### config.mk
export PLATFORM = ihp-sg13g2
export DESIGN_NAME = div_ctrl
export DESIGN_NICKNAME = d
export VERILOG_FILES = /design/src/rtl/div_pkg.sv /design/src/rtl/div_core_u32.sv /design/src/rtl/div_ctrl.sv
export SDC_FILE = /design/constraint.sdc
export NUM_CORES = 1
export LEC_CHECK = 0
export ABC_AREA = 1
export BUFFER_PORTS_ARGS = -buffer_cell sg13g2_buf_2
export CAP_MARGIN = 20
export CORE_UTILIZATION = 66
export DETAILED_ROUTE_END_ITERATION = 8
export PLACE_DENSITY = 0.86
export SYNTH_ARGS = -nofsm -noshare
export SYNTH_HDL_FRONTEND = slang
export SYNTH_HIERARCHICAL = 1
export SYNTH_SLANG_ARGS = --single-unit
export TNS_END_PERCENT = 1
### constraint.sdc
create_clock -name clock -period 12.03 [get_ports clock]
set_clock_uncertainty 0.2 [all_clocks]
set_input_delay 2.406 -clock clock [delete_from_list [all_inputs] [get_ports clock]]
set_output_delay 2.406 -clock clock [all_outputs]
set_load 0.02 [all_outputs]
### src/rtl/div_pkg.sv
// Shared types and constants for the MIPS DIV/DIVU sequencer.
// Includes the single non-restoring iteration step used by the core.
package div_pkg;

  localparam int DIV_WIDTH = 32;
  localparam int DIV_ITER  = 32;
  localparam logic [31:0] DIV0_QUOT = 32'hFFFF_FFFF;

  typedef enum logic [2:0] {
    S_IDLE,
    S_PREP,
    S_RUN,
    S_FIX,
    S_DONE
  } div_state_e;

  // One radix-2 non-restoring step: returns {rem[32:0], quo[31:0]}.
  function automatic logic [64:0] nr_step(
    input logic [32:0] rem,
    input logic [31:0] quo,
    input logic [31:0] dvs
  );
    logic [32:0] sh;
    logic [32:0] nr;
    sh = {rem[31:0], quo[31]};
    if (rem[32]) nr = sh + {1'b0, dvs};
    else         nr = sh - {1'b0, dvs};
    return {nr, quo[30:0], ~nr[32]};
  endfunction

endpackage

### src/rtl/div_core_u32.sv
// Unsigned 32/32 non-restoring divide core, one bit per cycle.
// The first iteration runs on the start edge; done pulses after the last.
module div_core_u32
  import div_pkg::*;
#(
  parameter int ITER = DIV_ITER
) (
  input  logic        clock,
  input  logic        resetn,
  input  logic        start,
  input  logic        cancel,
  input  logic [31:0] a,
  input  logic [31:0] b,
  output logic [31:0] q,
  output logic [31:0] r,
  output logic        busy,
  output logic        done
);

  logic [32:0] rem_q, rem_d;
  logic [31:0] quo_q, quo_d;
  logic [31:0] dvs_q, dvs_d;
  logic [5:0]  cnt_q, cnt_d;
  logic        busy_q, busy_d;
  logic        done_q, done_d;
  logic [64:0] step;

  // Iteration registers.
  always_ff @(posedge clock or negedge resetn) begin
    if (!resetn) begin
      rem_q  <= '0;
      quo_q  <= '0;
      dvs_q  <= '0;
      cnt_q  <= '0;
      busy_q <= 1'b0;
      done_q <= 1'b0;
    end else begin
      rem_q  <= rem_d;
      quo_q  <= quo_d;
      dvs_q  <= dvs_d;
      cnt_q  <= cnt_d;
      busy_q <= busy_d;
      done_q <= done_d;
    end
  end

  // Load on start, iterate while busy, pulse done on the final step.
  always_comb begin
    rem_d  = rem_q;
    quo_d  = quo_q;
    dvs_d  = dvs_q;
    cnt_d  = cnt_q;
    busy_d = busy_q;
    done_d = 1'b0;
    step   = '0;
    if (cancel) begin
      cnt_d  = '0;
      busy_d = 1'b0;
    end else if (start) begin
      step   = nr_step(33'd0, a, b);
      rem_d  = step[64:32];
      quo_d  = step[31:0];
      dvs_d  = b;
      cnt_d  = 6'(ITER - 1);
      busy_d = 1'b1;
    end else if (busy_q) begin
      step  = nr_step(rem_q, quo_q, dvs_q);
      rem_d = step[64:32];
      quo_d = step[31:0];
      cnt_d = cnt_q - 6'd1;
      if (cnt_q == 6'd1) begin
        busy_d = 1'b0;
        done_d = 1'b1;
      end
    end
  end

  // Final restore of a negative partial remainder.
  always_comb begin
    q    = quo_q;
    r    = rem_q[32] ? rem_q[31:0] + dvs_q : rem_q[31:0];
    busy = busy_q;
    done = done_q;
  end

endmodule

### src/rtl/div_ctrl.sv
// DIV/DIVU sequencer: sign handling, HI/LO registers, stall and flush.
// Magnitudes go to the unsigned core; results are sign-corrected in FIX.
module div_ctrl
  import div_pkg::*;
#(
  parameter int WIDTH = DIV_WIDTH,
  parameter int ITER  = DIV_ITER
) (
  input  logic             clock,
  input  logic             resetn,
  input  logic             div_req,
  input  logic             div_signed,
  input  logic [WIDTH-1:0] div_a,
  input  logic [WIDTH-1:0] div_b,
  input  logic             flush,
  output logic             busy,
  output logic             result_valid,
  output logic             div_by_zero,
  output logic [WIDTH-1:0] hi,
  output logic [WIDTH-1:0] lo
);

  div_state_e  state_q, state_d;
  logic [31:0] a_q, a_d;
  logic [31:0] b_q, b_d;
  logic        sgn_q, sgn_d;
  logic [31:0] hi_q, hi_d;
  logic [31:0] lo_q, lo_d;
  logic        dz_q, dz_d;

  logic [31:0] mag_a, mag_b;
  logic [31:0] core_q, core_r;
  logic        neg_q, neg_r, b_zero;
  logic        core_start, core_cancel;
  logic        core_busy, core_done;
  logic        accept, busy_s;

  // State and architectural registers.
  always_ff @(posedge clock or negedge resetn) begin
    if (!resetn) begin
      state_q <= S_IDLE;
      a_q     <= '0;
      b_q     <= '0;
      sgn_q   <= 1'b0;
      hi_q    <= '0;
      lo_q    <= '0;
      dz_q    <= 1'b0;
    end else begin
      state_q <= state_d;
      a_q     <= a_d;
      b_q     <= b_d;
      sgn_q   <= sgn_d;
      hi_q    <= hi_d;
      lo_q    <= lo_d;
      dz_q    <= dz_d;
    end
  end

  // Next state; flush wins over everything except a committed DONE.
  always_comb begin
    state_d = state_q;
    unique case (state_q)
      S_IDLE: if (accept) state_d = S_PREP;
      S_PREP: begin
        if (flush)       state_d = S_IDLE;
        else if (b_zero) state_d = S_DONE;
        else             state_d = S_RUN;
      end
      S_RUN: begin
        if (flush)          state_d = S_IDLE;
        else if (core_done) state_d = S_FIX;
      end
      S_FIX: begin
        if (flush) state_d = S_IDLE;
        else       state_d = S_DONE;
      end
      S_DONE: begin
        if (accept) state_d = S_PREP;
        else        state_d = S_IDLE;
      end
      default: state_d = S_IDLE;
    endcase
  end

  // Operand capture, sign correction and HI/LO update.
  always_comb begin
    busy_s = (state_q == S_PREP) || (state_q == S_RUN) ||
             (state_q == S_FIX);
    accept = div_req && !flush &&
             ((state_q == S_IDLE) || (state_q == S_DONE));
    mag_a  = (sgn_q && a_q[31]) ? -a_q : a_q;
    mag_b  = (sgn_q && b_q[31]) ? -b_q : b_q;
    neg_q  = sgn_q && (a_q[31] ^ b_q[31]);
    neg_r  = sgn_q && a_q[31];
    b_zero = (b_q == 32'd0);

    core_start  = (state_q == S_PREP) && !flush && !b_zero;
    core_cancel = flush && busy_s;

    a_d   = a_q;
    b_d   = b_q;
    sgn_d = sgn_q;
    hi_d  = hi_q;
    lo_d  = lo_q;
    dz_d  = dz_q;
    if (accept) begin
      a_d   = div_a;
      b_d   = div_b;
      sgn_d = div_signed;
    end
    if ((state_q == S_PREP) && !flush && b_zero) begin
      lo_d = DIV0_QUOT;
      hi_d = a_q;
      dz_d = 1'b1;
    end
    if ((state_q == S_FIX) && !flush) begin
      lo_d = neg_q ? -core_q : core_q;
      hi_d = neg_r ? -core_r : core_r;
      dz_d = 1'b0;
    end
  end

  // Outputs.
  always_comb begin
    busy         = busy_s;
    result_valid = (state_q == S_DONE);
    div_by_zero  = dz_q;
    hi           = hi_q;
    lo           = lo_q;
  end

  div_core_u32 #(
    .ITER (ITER)
  ) u_core (
    .clock  (clock),
    .resetn (resetn),
    .start  (core_start),
    .cancel (core_cancel),
    .a      (mag_a),
    .b      (mag_b),
    .q      (core_q),
    .r      (core_r),
    .busy   (core_busy),
    .done   (core_done)
  );

endmodule

==> qor.csv, run 1 <==
metric,value,unit
Power Dens Cells,125,mW/mm^2
fin crit share,51.3,%
worst hold path type,reg -> reg,
Setup TNS,0,ps
status,"finished, final reports clean",
Setup crit start kind,flop,
"top cells by count, synth","nand2_1 (435), inv_1 (327), a21oi_1 (269)",
Rel. slew slack,74.1,%
postcts setup bufs,0,
RSZ-0062 raised after global routing,no,
worst endpoint required time,11990,ps
gpl congestion,0.504,
worst skew pair latency,290,ps
DRC Markers,0,
Setup WS pre-CTS,6100,ps
drt initial violations,1324,
CP Class,reg -> reg,
Syn Area/Cell,12.6,sq um
worst slew pin tran,649,ps
initial antenna violation count,0,
gr usage total,13.9,%
"count leader, synth",nand2_1,
Final ANT Viol Nets,0,
Yosys warnings,4,
DR pass1 iterations,5,
largest cells by area after synthesis,"dfrbpq_1 (38%), nand2_1 (10%), a21oi_1 (8.1%)",
number of vias per cell,6.42,
core area,0.0452,sq mm
Yosys cell types,37,
clk sinks,238,
"Primary FF master, synth",dfrbpq_1,
vias,17034,
TritonCTS clock tree,done,
CP Capture Type,flop,
post-layout util,73.9,%
Final min period,6180,ps
peak supply drop,0.00401,V
vias in the first global route,16022,
H-tree levels,3,
WL/cell,25.0,microns
Synth-to-Final Area Change,10.2,%
Seq cells post-synth,238,
Starting Density,67.0,%
clk slew on worst S/H paths,30,ps
ANT cells,0,
Slew Limit Fails,0,
"area leader, netlist",dfrbpq_1,
max incr delay on CP,230,ps
CTS resizes,0,
deepest clock path buffer count,3,
die footprint,0.0622,sq mm
# hold bufs at CTS,0,
Mapped Area,0.0303,sq mm
final setup fails,0,
max-fanout violation count,0,
first-pass GRT wire length,104000,microns
x dimension of the die,249,microns
Root Driver,buf_8,
tapcell count,0,
row count,56,
number of port buffers,135,
io pins,136,
# fillers,2086,
Syn Nets,2477,
Nets,2721,
Mapped Cells,2408,
ratio of cells with drive above 1 in the final layout,10.3,%
WL final,66300,microns
critical path arrival,6140,ps
Fin. Hold Viols,0,
gr ovfl total,0,
leakage,0.944,uW
fin worst setup slack,5850,ps
CP max FO,7,
max_cap viols,0,
"Seq/Total Area, Yosys",38.5,%
largest net degree at the start of global routing,9,
cts bufs inserted,39,
CP most frequent cell,nor2_2,
Worst path slowest cell,nor3_2,
Max Freq,0.162,GHz
die height,249,microns
post-synth top area share,38.5,%
DP HPWL,53600,microns
critical path: cells and delay by family (launching register included):
| family | cells | cell delay, ps |
|---|---|---|
| compound gates | 4 | 390 |
| simple gates | 41 | 4530 |
| buf+inv | 13 | 780 |
| flops | 1 | 180 |
per-layer routing:
layer / global-route usage, % / wire, microns / up-vias
Metal1: - / - / 8412
Metal2: 34.8 / 32600 / 7806
Metal3: 21.5 / 28800 / 809
Metal4: 0.749 / 4880 / 7
Metal5: 0 / 32 / -
metrics by stage:
step / cell area [sq um] / cells / total power, uW / hold slack, ps
6_report: 33400 / 2653 / 4190 / 89.8
5_1_grt: 33400 / 2653 / 4450 / 106
4_1_cts: 33400 / 2653 / 4140 / 93.0
3_5_place_dp: 31700 / 2611 / 3450 / 85.4
3_3_place_gp: 31700 / 2611 / 3360 / 83.0
2_1_floorplan: 30300 / 2408 / 2970 / 72.7
flip-flops by register name (all words and copies together), names as in the netlist, 3 cells and up:
register / cells
lo: 32
state_q: 3
hi: 32
u_core/rem_q: 33
u_core/q: 32
u_core/cnt_q: 6
u_core/dvs_q: 32
a_q: 32
b_q: 32
cells in the final DEF, fill, tap and decap left out, types with 2 or more instances in the layout:
| cell type | n |
|---|---|
| a21oi_2 | 3 |
| nand2_1 | 435 |
| nand3b_1 | 35 |
| dfrbpq_1 | 238 |
| buf_16 | 32 |
| nor3_2 | 11 |
| a22oi_1 | 37 |
| nor2_2 | 32 |
| buf_1 | 171 |
| o21ai_1 | 218 |
| inv_2 | 24 |
| xor2_1 | 10 |
| buf_2 | 135 |
| nor2_1 | 245 |
| and2_1 | 6 |
| nor3_1 | 21 |
| buf_8 | 9 |
| or2_1 | 2 |
| mux2_1 | 22 |
| and3_1 | 2 |
| nor2b_2 | 3 |
| nand3_1 | 136 |
| nand2_2 | 20 |
| nor2b_1 | 15 |
| nand4_1 | 15 |
| inv_1 | 327 |
| xnor2_1 | 103 |
| a21oi_1 | 269 |
| nand2b_1 | 60 |
| nor4_1 | 4 |
| a21o_1 | 8 |
cell type report:
type                            instances  area [sq um]  area share [%]
Timing Repair Buffer                  306          2470            7.38
Clock inverter                          1          7.26          0.0217
Sequential cell                       238         11700            34.9
Multi-Input combinational cell       1715         15600            46.8
Inverter                              352          1980            5.92
Clock buffer                           41          1660            4.98
where the power goes:
group	switching, uW	internal (uW)
Sequential	163	1440
Combinational	1200	705
Clock	240	441
Total	1600	2580
cell families (layout without fill, tap and decap cells):
family,after synthesis,in the layout,synth area share [%]
simple gates,1043,1043,28.3
compound gates,536,536,16.4
buf+inv,455,700,9.98
flops,238,238,38.5
xor+xnor,113,113,5.41
mux,23,23,1.38
final timing paths:
path / slack, ps / depth (start not counted) / startpoint / endpoint
worst max-delay path: 5850 / 58 / a_q[0]$_DFFE_PN0P_ / u_core/rem_q[31]$_DFFE_PN0P_
worst min-delay path: 90 / 2 / lo[22]$_DFFE_PN0P_ / lo[22]$_DFFE_PN0P_
worst max register to register: 5850 / 58 / a_q[0]$_DFFE_PN0P_ / u_core/rem_q[31]$_DFFE_PN0P_
worst min register to register: 90 / 2 / lo[22]$_DFFE_PN0P_ / lo[22]$_DFFE_PN0P_
max in group asynchronous: 8010 / 7 / resetn / hi[26]$_DFFE_PN0P_
min in group asynchronous: 2140 / 1 / resetn / b_q[0]$_DFFE_PN0P_
(Power assumes the default switching activity.)
==> inputs of run 2 (changes only) <==
--- a/config.mk
+++ b/config.mk
@@ -8,9 +8,9 @@
 export ABC_AREA = 1
 export BUFFER_PORTS_ARGS = -buffer_cell sg13g2_buf_2
 export CAP_MARGIN = 20
-export CORE_UTILIZATION = 66
+export CORE_UTILIZATION = 62
 export DETAILED_ROUTE_END_ITERATION = 8
-export PLACE_DENSITY = 0.86
+export PLACE_DENSITY = 0.81
 export SYNTH_ARGS = -nofsm -noshare
 export SYNTH_HDL_FRONTEND = slang
 export SYNTH_HIERARCHICAL = 1
==> constraint.sdc (replaced) <==
create_clock -name clock -period 6 [get_ports clock]
set_clock_uncertainty 0.2 [all_clocks]
set_input_delay 1.2 -clock clock [delete_from_list [all_inputs] [get_ports clock]]
set_output_delay 1.2 -clock clock [all_outputs]
set_load 0.02 [all_outputs]
==> run 2 against run 1 <==
  * Via count is 1.3% lower
  * Clock-buffer cell count unchanged
  * Fmax grew 6.5%
  * Design area increased by 0.13%
  * Die area increased by 5.5%
  * Final cell count grew 0.11%
  * Sequential share of layout area is essentially flat
  * Flip-flop and latch count did not move
  * Critical path type unchanged
==> qor.csv, run 2 (synthesized netlist as in run 1, its figures left out) <==
metric,value,unit,change
crit path buf inv count,13,,unchanged
drt initial violations,1066,,-19%
Max Freq,0.172,GHz,+6.5%
Fin. Hold Viols,0,,unchanged
DRC Markers,0,,unchanged
gr ovfl total,0,,unchanged
x dimension of the die,256,microns,+2.7%
worst hold path type,reg -> reg,,
Worst R2R Start,a_q[3]$_DFFE_PN0P_,,
Worst setup startpoint,a_q[3]$_DFFE_PN0P_,,
Setup WS pre-CTS,216,ps,-5880 ps
Final ANT Viol Nets,0,,unchanged
number of vias per cell,6.33,,-1.4%
ratio of cells with drive above 1 in the final layout,10.5,%,+0.18 points
worst slew pin tran,630,ps,-18.7 ps
deepest clock path buffer count,3,,unchanged
core area,0.0484,sq mm,+7.1%
die height,256,microns,+2.7%
cts bufs inserted,39,,unchanged
clk sinks,238,,unchanged
peak supply drop,0.00750,V,+87%
final setup fails,0,,unchanged
clk slew on worst S/H paths,30,ps,about the same
Synth-to-Final Area Change,10.3,%,
max incr delay on CP,210,ps,-20 ps
gr usage total,13.1,%,-0.82 points
max-fanout violation count,0,,unchanged
Biggest register,u_core/rem_q,,
leakage,1.12,uW,+18%
worst skew pair latency,300,ps,about the same
Top delay family on crit path,simple AND/OR/NAND/NOR gates,,
Nets,2724,,+0.11%
"commonest cells after routing, fill and taps aside","nand2_1 (435), inv_1 (327), a21oi_1 (269)",,
max_cap viols,0,,unchanged
CP Class,reg -> reg,,
H-tree levels,3,,unchanged
WHS,87.4,ps,-2.35 ps
WL Metal4,4380,microns,-10%
status,"finished, final reports clean",,
ANT cells,0,,unchanged
gpl congestion,0.515,,+2.2%
post-layout util,69.1,%,-4.8 points
Rel. slew slack,74.9,%,+0.75 points
max reg flops,33,,unchanged
fin worst setup slack,202,ps,-5650 ps
TritonCTS clock tree,done,,
CP Capture Type,flop,,
RSZ-0062 raised after global routing,yes,,
row count,58,,+3.6%
number of port buffers,135,,unchanged
largest net degree at the start of global routing,9,,unchanged
critical path arrival,5770,ps,-370 ps
tapcell count,0,,unchanged
WL final,66400,microns,about the same
"commonest non-fill, non-tap cell in the layout",nand2_1,,
Starting Density,62.6,%,-4.4 points
io pins,136,,unchanged
Root Driver,buf_8,,
Slew Limit Fails,0,,unchanged
DR pass1 iterations,8,,+3
WL/cell,25.0,microns,about the same
CP max FO,5,,-2
fin crit share,96.6,%,+45 points
hold_sp,lo[12]$_DFFE_PN0P_,,
Worst path slowest cell,nand4_1,,
Metal3 routed wirelength,28500,microns,-0.91%
Power Dens Cells,250,mW/mm^2,+100%
die footprint,0.0656,sq mm,+5.5%
WL Metal2,33400,microns,+2.4%
worst endpoint required time,5970,ps,-6020 ps
vias in the first global route,16001,,-0.13%
vias,16819,,-1.3%
DP HPWL,53800,microns,+0.32%
initial antenna violation count,0,,unchanged
CP most frequent cell,nor2_2,,
Setup crit start kind,flop,,
first-pass GRT wire length,104000,microns,-0.15%
# hold bufs at CTS,0,,unchanged
Final min period,5800,ps,-379 ps
## run 2: cell types whose count changed in the layout (fill, tap and decap cells not counted), sizes merged
cell / before / now
buf: 347 / 350
## run 2: power breakdown
| group | total, uW | internal (uW) | switching [uW] |
|---|---|---|---|
| clock network | 1370 | 884 | 481 |
| registers | 3210 | 2890 | 329 |
| logic | 3790 | 1410 | 2380 |
| total | 8380 | 5180 | 3190 |
## run 2: final timing paths
| path | to | slack, ps | cells past startpoint |
|---|---|---|---|
| worst max-delay path | u_core/rem_q[31]$_DFFE_PN0P_ | 200 | 58 |
| worst min-delay path | lo[12]$_DFFE_PN0P_ | 90 | 2 |
| worst max register to register | u_core/rem_q[31]$_DFFE_PN0P_ | 200 | 58 |
| worst min register to register | lo[12]$_DFFE_PN0P_ | 90 | 2 |
| max in group asynchronous | hi[15]$_DFFE_PN0P_ | 3330 | 6 |
| min in group asynchronous | u_core/cnt_q[0]$_DFFE_PN0P_ | 990 | 1 |
## run 2: stage by stage
step / instance area [sq um] / TNS (ps) / power [uW] / instances
3_3_place_gp: 31700 / 0 / 6760 / 2608
2_1_floorplan: 30300 / 0 / 5950 / 2408
6_report: 33400 / 0 / 8380 / 2656
3_5_place_dp: 31700 / 0 / 6910 / 2608
5_1_grt: 33400 / -819 / 8900 / 2656
4_1_cts: 33400 / 0 / 8300 / 2650
## run 2: layer usage
layer,track usage [%],share of wire (%),vias up
Metal5,0,0.045,-
Metal3,20.1,43,715
Metal1,-,-,8438
Metal2,33.0,50,7662
Metal4,0.607,6.6,4
## run 2: repair_timing
item                       CTS  global route
setup buffers                0             6
resized for setup            0             5
setup endpoints to repair    0             7
## run 2: final cells by class
type                    instances  area (sq um)
fillers                      2487         15000
clock buffers                  41          1660
repair buffers                309          2490
flip-flops and latches        238         11700
clock inverters                 1          7.26
multi-input cells            1715         15600
inverters                     352          1980
## run 2: worst reg2reg max path, delay by kind of cell (launching register included)
| family | cells | stage delay [ps] |
|---|---|---|
| simple gates | 41 | 4150 |
| compound gates | 4 | 340 |
| buf+inv | 13 | 790 |
| flops | 1 | 180 |
==> inputs of run 3 (changes only) <==
--- a/config.mk
+++ b/config.mk
@@ -9,8 +9,9 @@
 export BUFFER_PORTS_ARGS = -buffer_cell sg13g2_buf_2
 export CAP_MARGIN = 20
 export CORE_UTILIZATION = 62
+export CTS_BUF_LIST = sg13g2_buf_8
 export DETAILED_ROUTE_END_ITERATION = 8
-export PLACE_DENSITY = 0.81
+export PLACE_DENSITY = 0.93
 export SYNTH_ARGS = -nofsm -noshare
 export SYNTH_HDL_FRONTEND = slang
 export SYNTH_HIERARCHICAL = 1
==> run 3 against run 2 <==
  * Fmax grew 2.3%
  * Clock power shrank 33%
  * Largest power group unchanged
  * Critical endpoint unchanged
  * Critical path type unchanged
  * Sequential share of layout area grew 0.59 points
  * Critical path depth grew 1
  * Worst setup slack gained 130 ps
  * Register-to-register slack gained 130 ps
  * Die area is the same
  * Non-clock buffer count grew 15
  * Routed wire length grew 0.12%
==> qor.csv, run 3 (synthesized netlist as in run 1, its figures left out) <==
metric,value,unit,change
clk slew on worst S/H paths,30,ps,about the same
drt initial violations,1312,,+23%
DP HPWL,53400,microns,-0.77%
peak supply drop,0.00543,V,-28%
first-pass GRT wire length,104000,microns,about the same
initial antenna violation count,0,,unchanged
status,"finished, final reports clean",,
DR pass1 iterations,5,,-3
fin crit share,94.5,%,-2.1 points
Synth-to-Final Area Change,8.48,%,
Slew Limit Fails,0,,unchanged
clk sinks,238,,unchanged
Root Driver,buf_8,,
row count,58,,unchanged
Worst path slowest cell,nand4_1,,
worst endpoint required time,5960,ps,about the same
max incr delay on CP,190,ps,-20 ps
max-fanout violation count,0,,unchanged
Starting Density,62.6,%,unchanged
ratio of cells with drive above 1 in the final layout,10.6,%,+0.12 points
x dimension of the die,256,microns,unchanged
critical path arrival,5630,ps,-140 ps
Final ANT Viol Nets,0,,unchanged
Metal3 Use GR,19.8,%,-0.24 points
final setup fails,0,,unchanged
largest net degree at the start of global routing,9,,unchanged
WL final,66400,microns,+0.12%
vias in the first global route,16149,,+0.92%
Rel. slew slack,80.5,%,+5.6 points
worst hold path type,reg -> reg,,
multi-input logic area,0.0157,sq mm,+0.10%
Setup crit start kind,flop,,
dpl cell area,0.0317,sq mm,unchanged
worst slew pin tran,489,ps,-141 ps
CP most frequent cell,nor2_2,,
fin worst setup slack,330,ps,+128 ps
CP Class,reg -> reg,,
gpl congestion,0.501,,-2.5%
Max Freq,0.176,GHz,+2.3%
worst skew pair latency,280,ps,-20 ps
deepest clock path buffer count,3,,unchanged
CP max FO,5,,unchanged
io pins,136,,unchanged
die height,256,microns,unchanged
core area,0.0484,sq mm,unchanged
ANT cells,0,,unchanged
WL/cell,24.9,microns,-0.48%
vias,17235,,+2.5%
TritonCTS clock tree,done,,
Metal2 GRT Util,31.9,%,-1.1 points
CP Capture Type,flop,,
Final min period,5670,ps,-128 ps
gr ovfl total,0,,unchanged
RSZ-0062 raised after global routing,yes,,
layer with the highest usage,Metal2,,
"commonest cells after routing, fill and taps aside","nand2_1 (434), inv_1 (328), a21oi_1 (268)",,
tapcell count,0,,unchanged
DRC Markers,0,,unchanged
H-tree levels,3,,unchanged
Register Area,0.0117,sq mm,unchanged
leakage,1.17,uW,+4.3%
Fin. Hold Viols,0,,unchanged
Power Dens Cells,242,mW/mm^2,-3.4%
die footprint,0.0656,sq mm,unchanged
Metal4 global-route usage,1.69,%,+1.1 points
number of vias per cell,6.45,,+1.9%
number of port buffers,135,,unchanged
Biggest register,u_core/rem_q,,
cts bufs inserted,39,,unchanged
max reg flops,33,,unchanged
gr usage total,13.0,%,-0.067 points
# fillers,2315,,-6.9%
final instance area,0.0329,sq mm,-1.7%
max_cap viols,0,,unchanged
Setup WS pre-CTS,196,ps,-20.0 ps
"commonest non-fill, non-tap cell in the layout",nand2_1,,
Nets,2739,,+0.55%
run 3: cell types whose count changed in the layout (fill, tap and decap cells not counted), moves of 2 or more:
cell,previous run,this run
nor2_2,36,38
nor2_1,241,239
buf_16,32,0
buf_8,9,41
buf_1,174,188
run 3: critical path: cells and delay by family (launching register included):
kind | cells | cell delay [ps]
AND/OR/NAND/NOR | 41 | 3970
buffers and inverters | 14 | 840
AO/OA/AOI/OAI | 4 | 340
flip-flops | 1 | 180
run 3: timing repair:
item	CTS	global route
setup buffers	0	21
endpoints found under the setup margin	0	9
hold buffers	0	0
gates resized for setup	0	10
run 3: power breakdown:
part           switching, uW  total (uW)  internal, uW
sequential               308        3190          2880
clock                    412         918           505
combinational           2430        3850          1420
total                   3150        7960          4800
run 3: stage by stage:
stage	utilization [%]	instances	TNS, ps	hold slack (ps)	total power (uW)
5_1_grt	67.9	2672	-245	105	8450
4_1_cts	67.5	2651	0	92.6	7860
6_report	67.9	2672	0	93.9	7960
3_3_place_gp	65.5	2608	0	83.2	6700
3_5_place_dp	65.5	2608	0	82.5	6920
2_1_floorplan	-	2408	0	72.7	5950
run 3: path summary, 6_finish.rpt:
kind,startpoint,to,slack (ps),depth (start not counted)
hold / removal,lo[12]$_DFFE_PN0P_,lo[12]$_DFFE_PN0P_,90,2
min in group asynchronous,resetn,div_by_zero$_DFFE_PN0P_,950,1
setup / recovery,a_q[3]$_DFFE_PN0P_,u_core/rem_q[31]$_DFFE_PN0P_,330,59
hold reg to reg,lo[12]$_DFFE_PN0P_,lo[12]$_DFFE_PN0P_,90,2
setup reg to reg,a_q[3]$_DFFE_PN0P_,u_core/rem_q[31]$_DFFE_PN0P_,330,59
max in group asynchronous,resetn,b_q[30]$_DFFE_PN0P_,3210,7
run 3: layout make-up:
cell class,instances,share of cell area (%)
multi-input cells,1715,47.6
flip-flops and latches,238,35.5
repair buffers,324,7.92
inverters,352,6.01
clock buffers,41,2.94
clock inverters,2,0.0331
run 3: metal layers:
layer | part of all wire, % | vias up | wire length, microns
Metal3 | 43 | 918 | 28400
Metal1 | - | 8464 | -
Metal4 | 9.4 | 10 | 6230
Metal5 | 0.095 | - | 63
Metal2 | 48 | 7843 | 31800
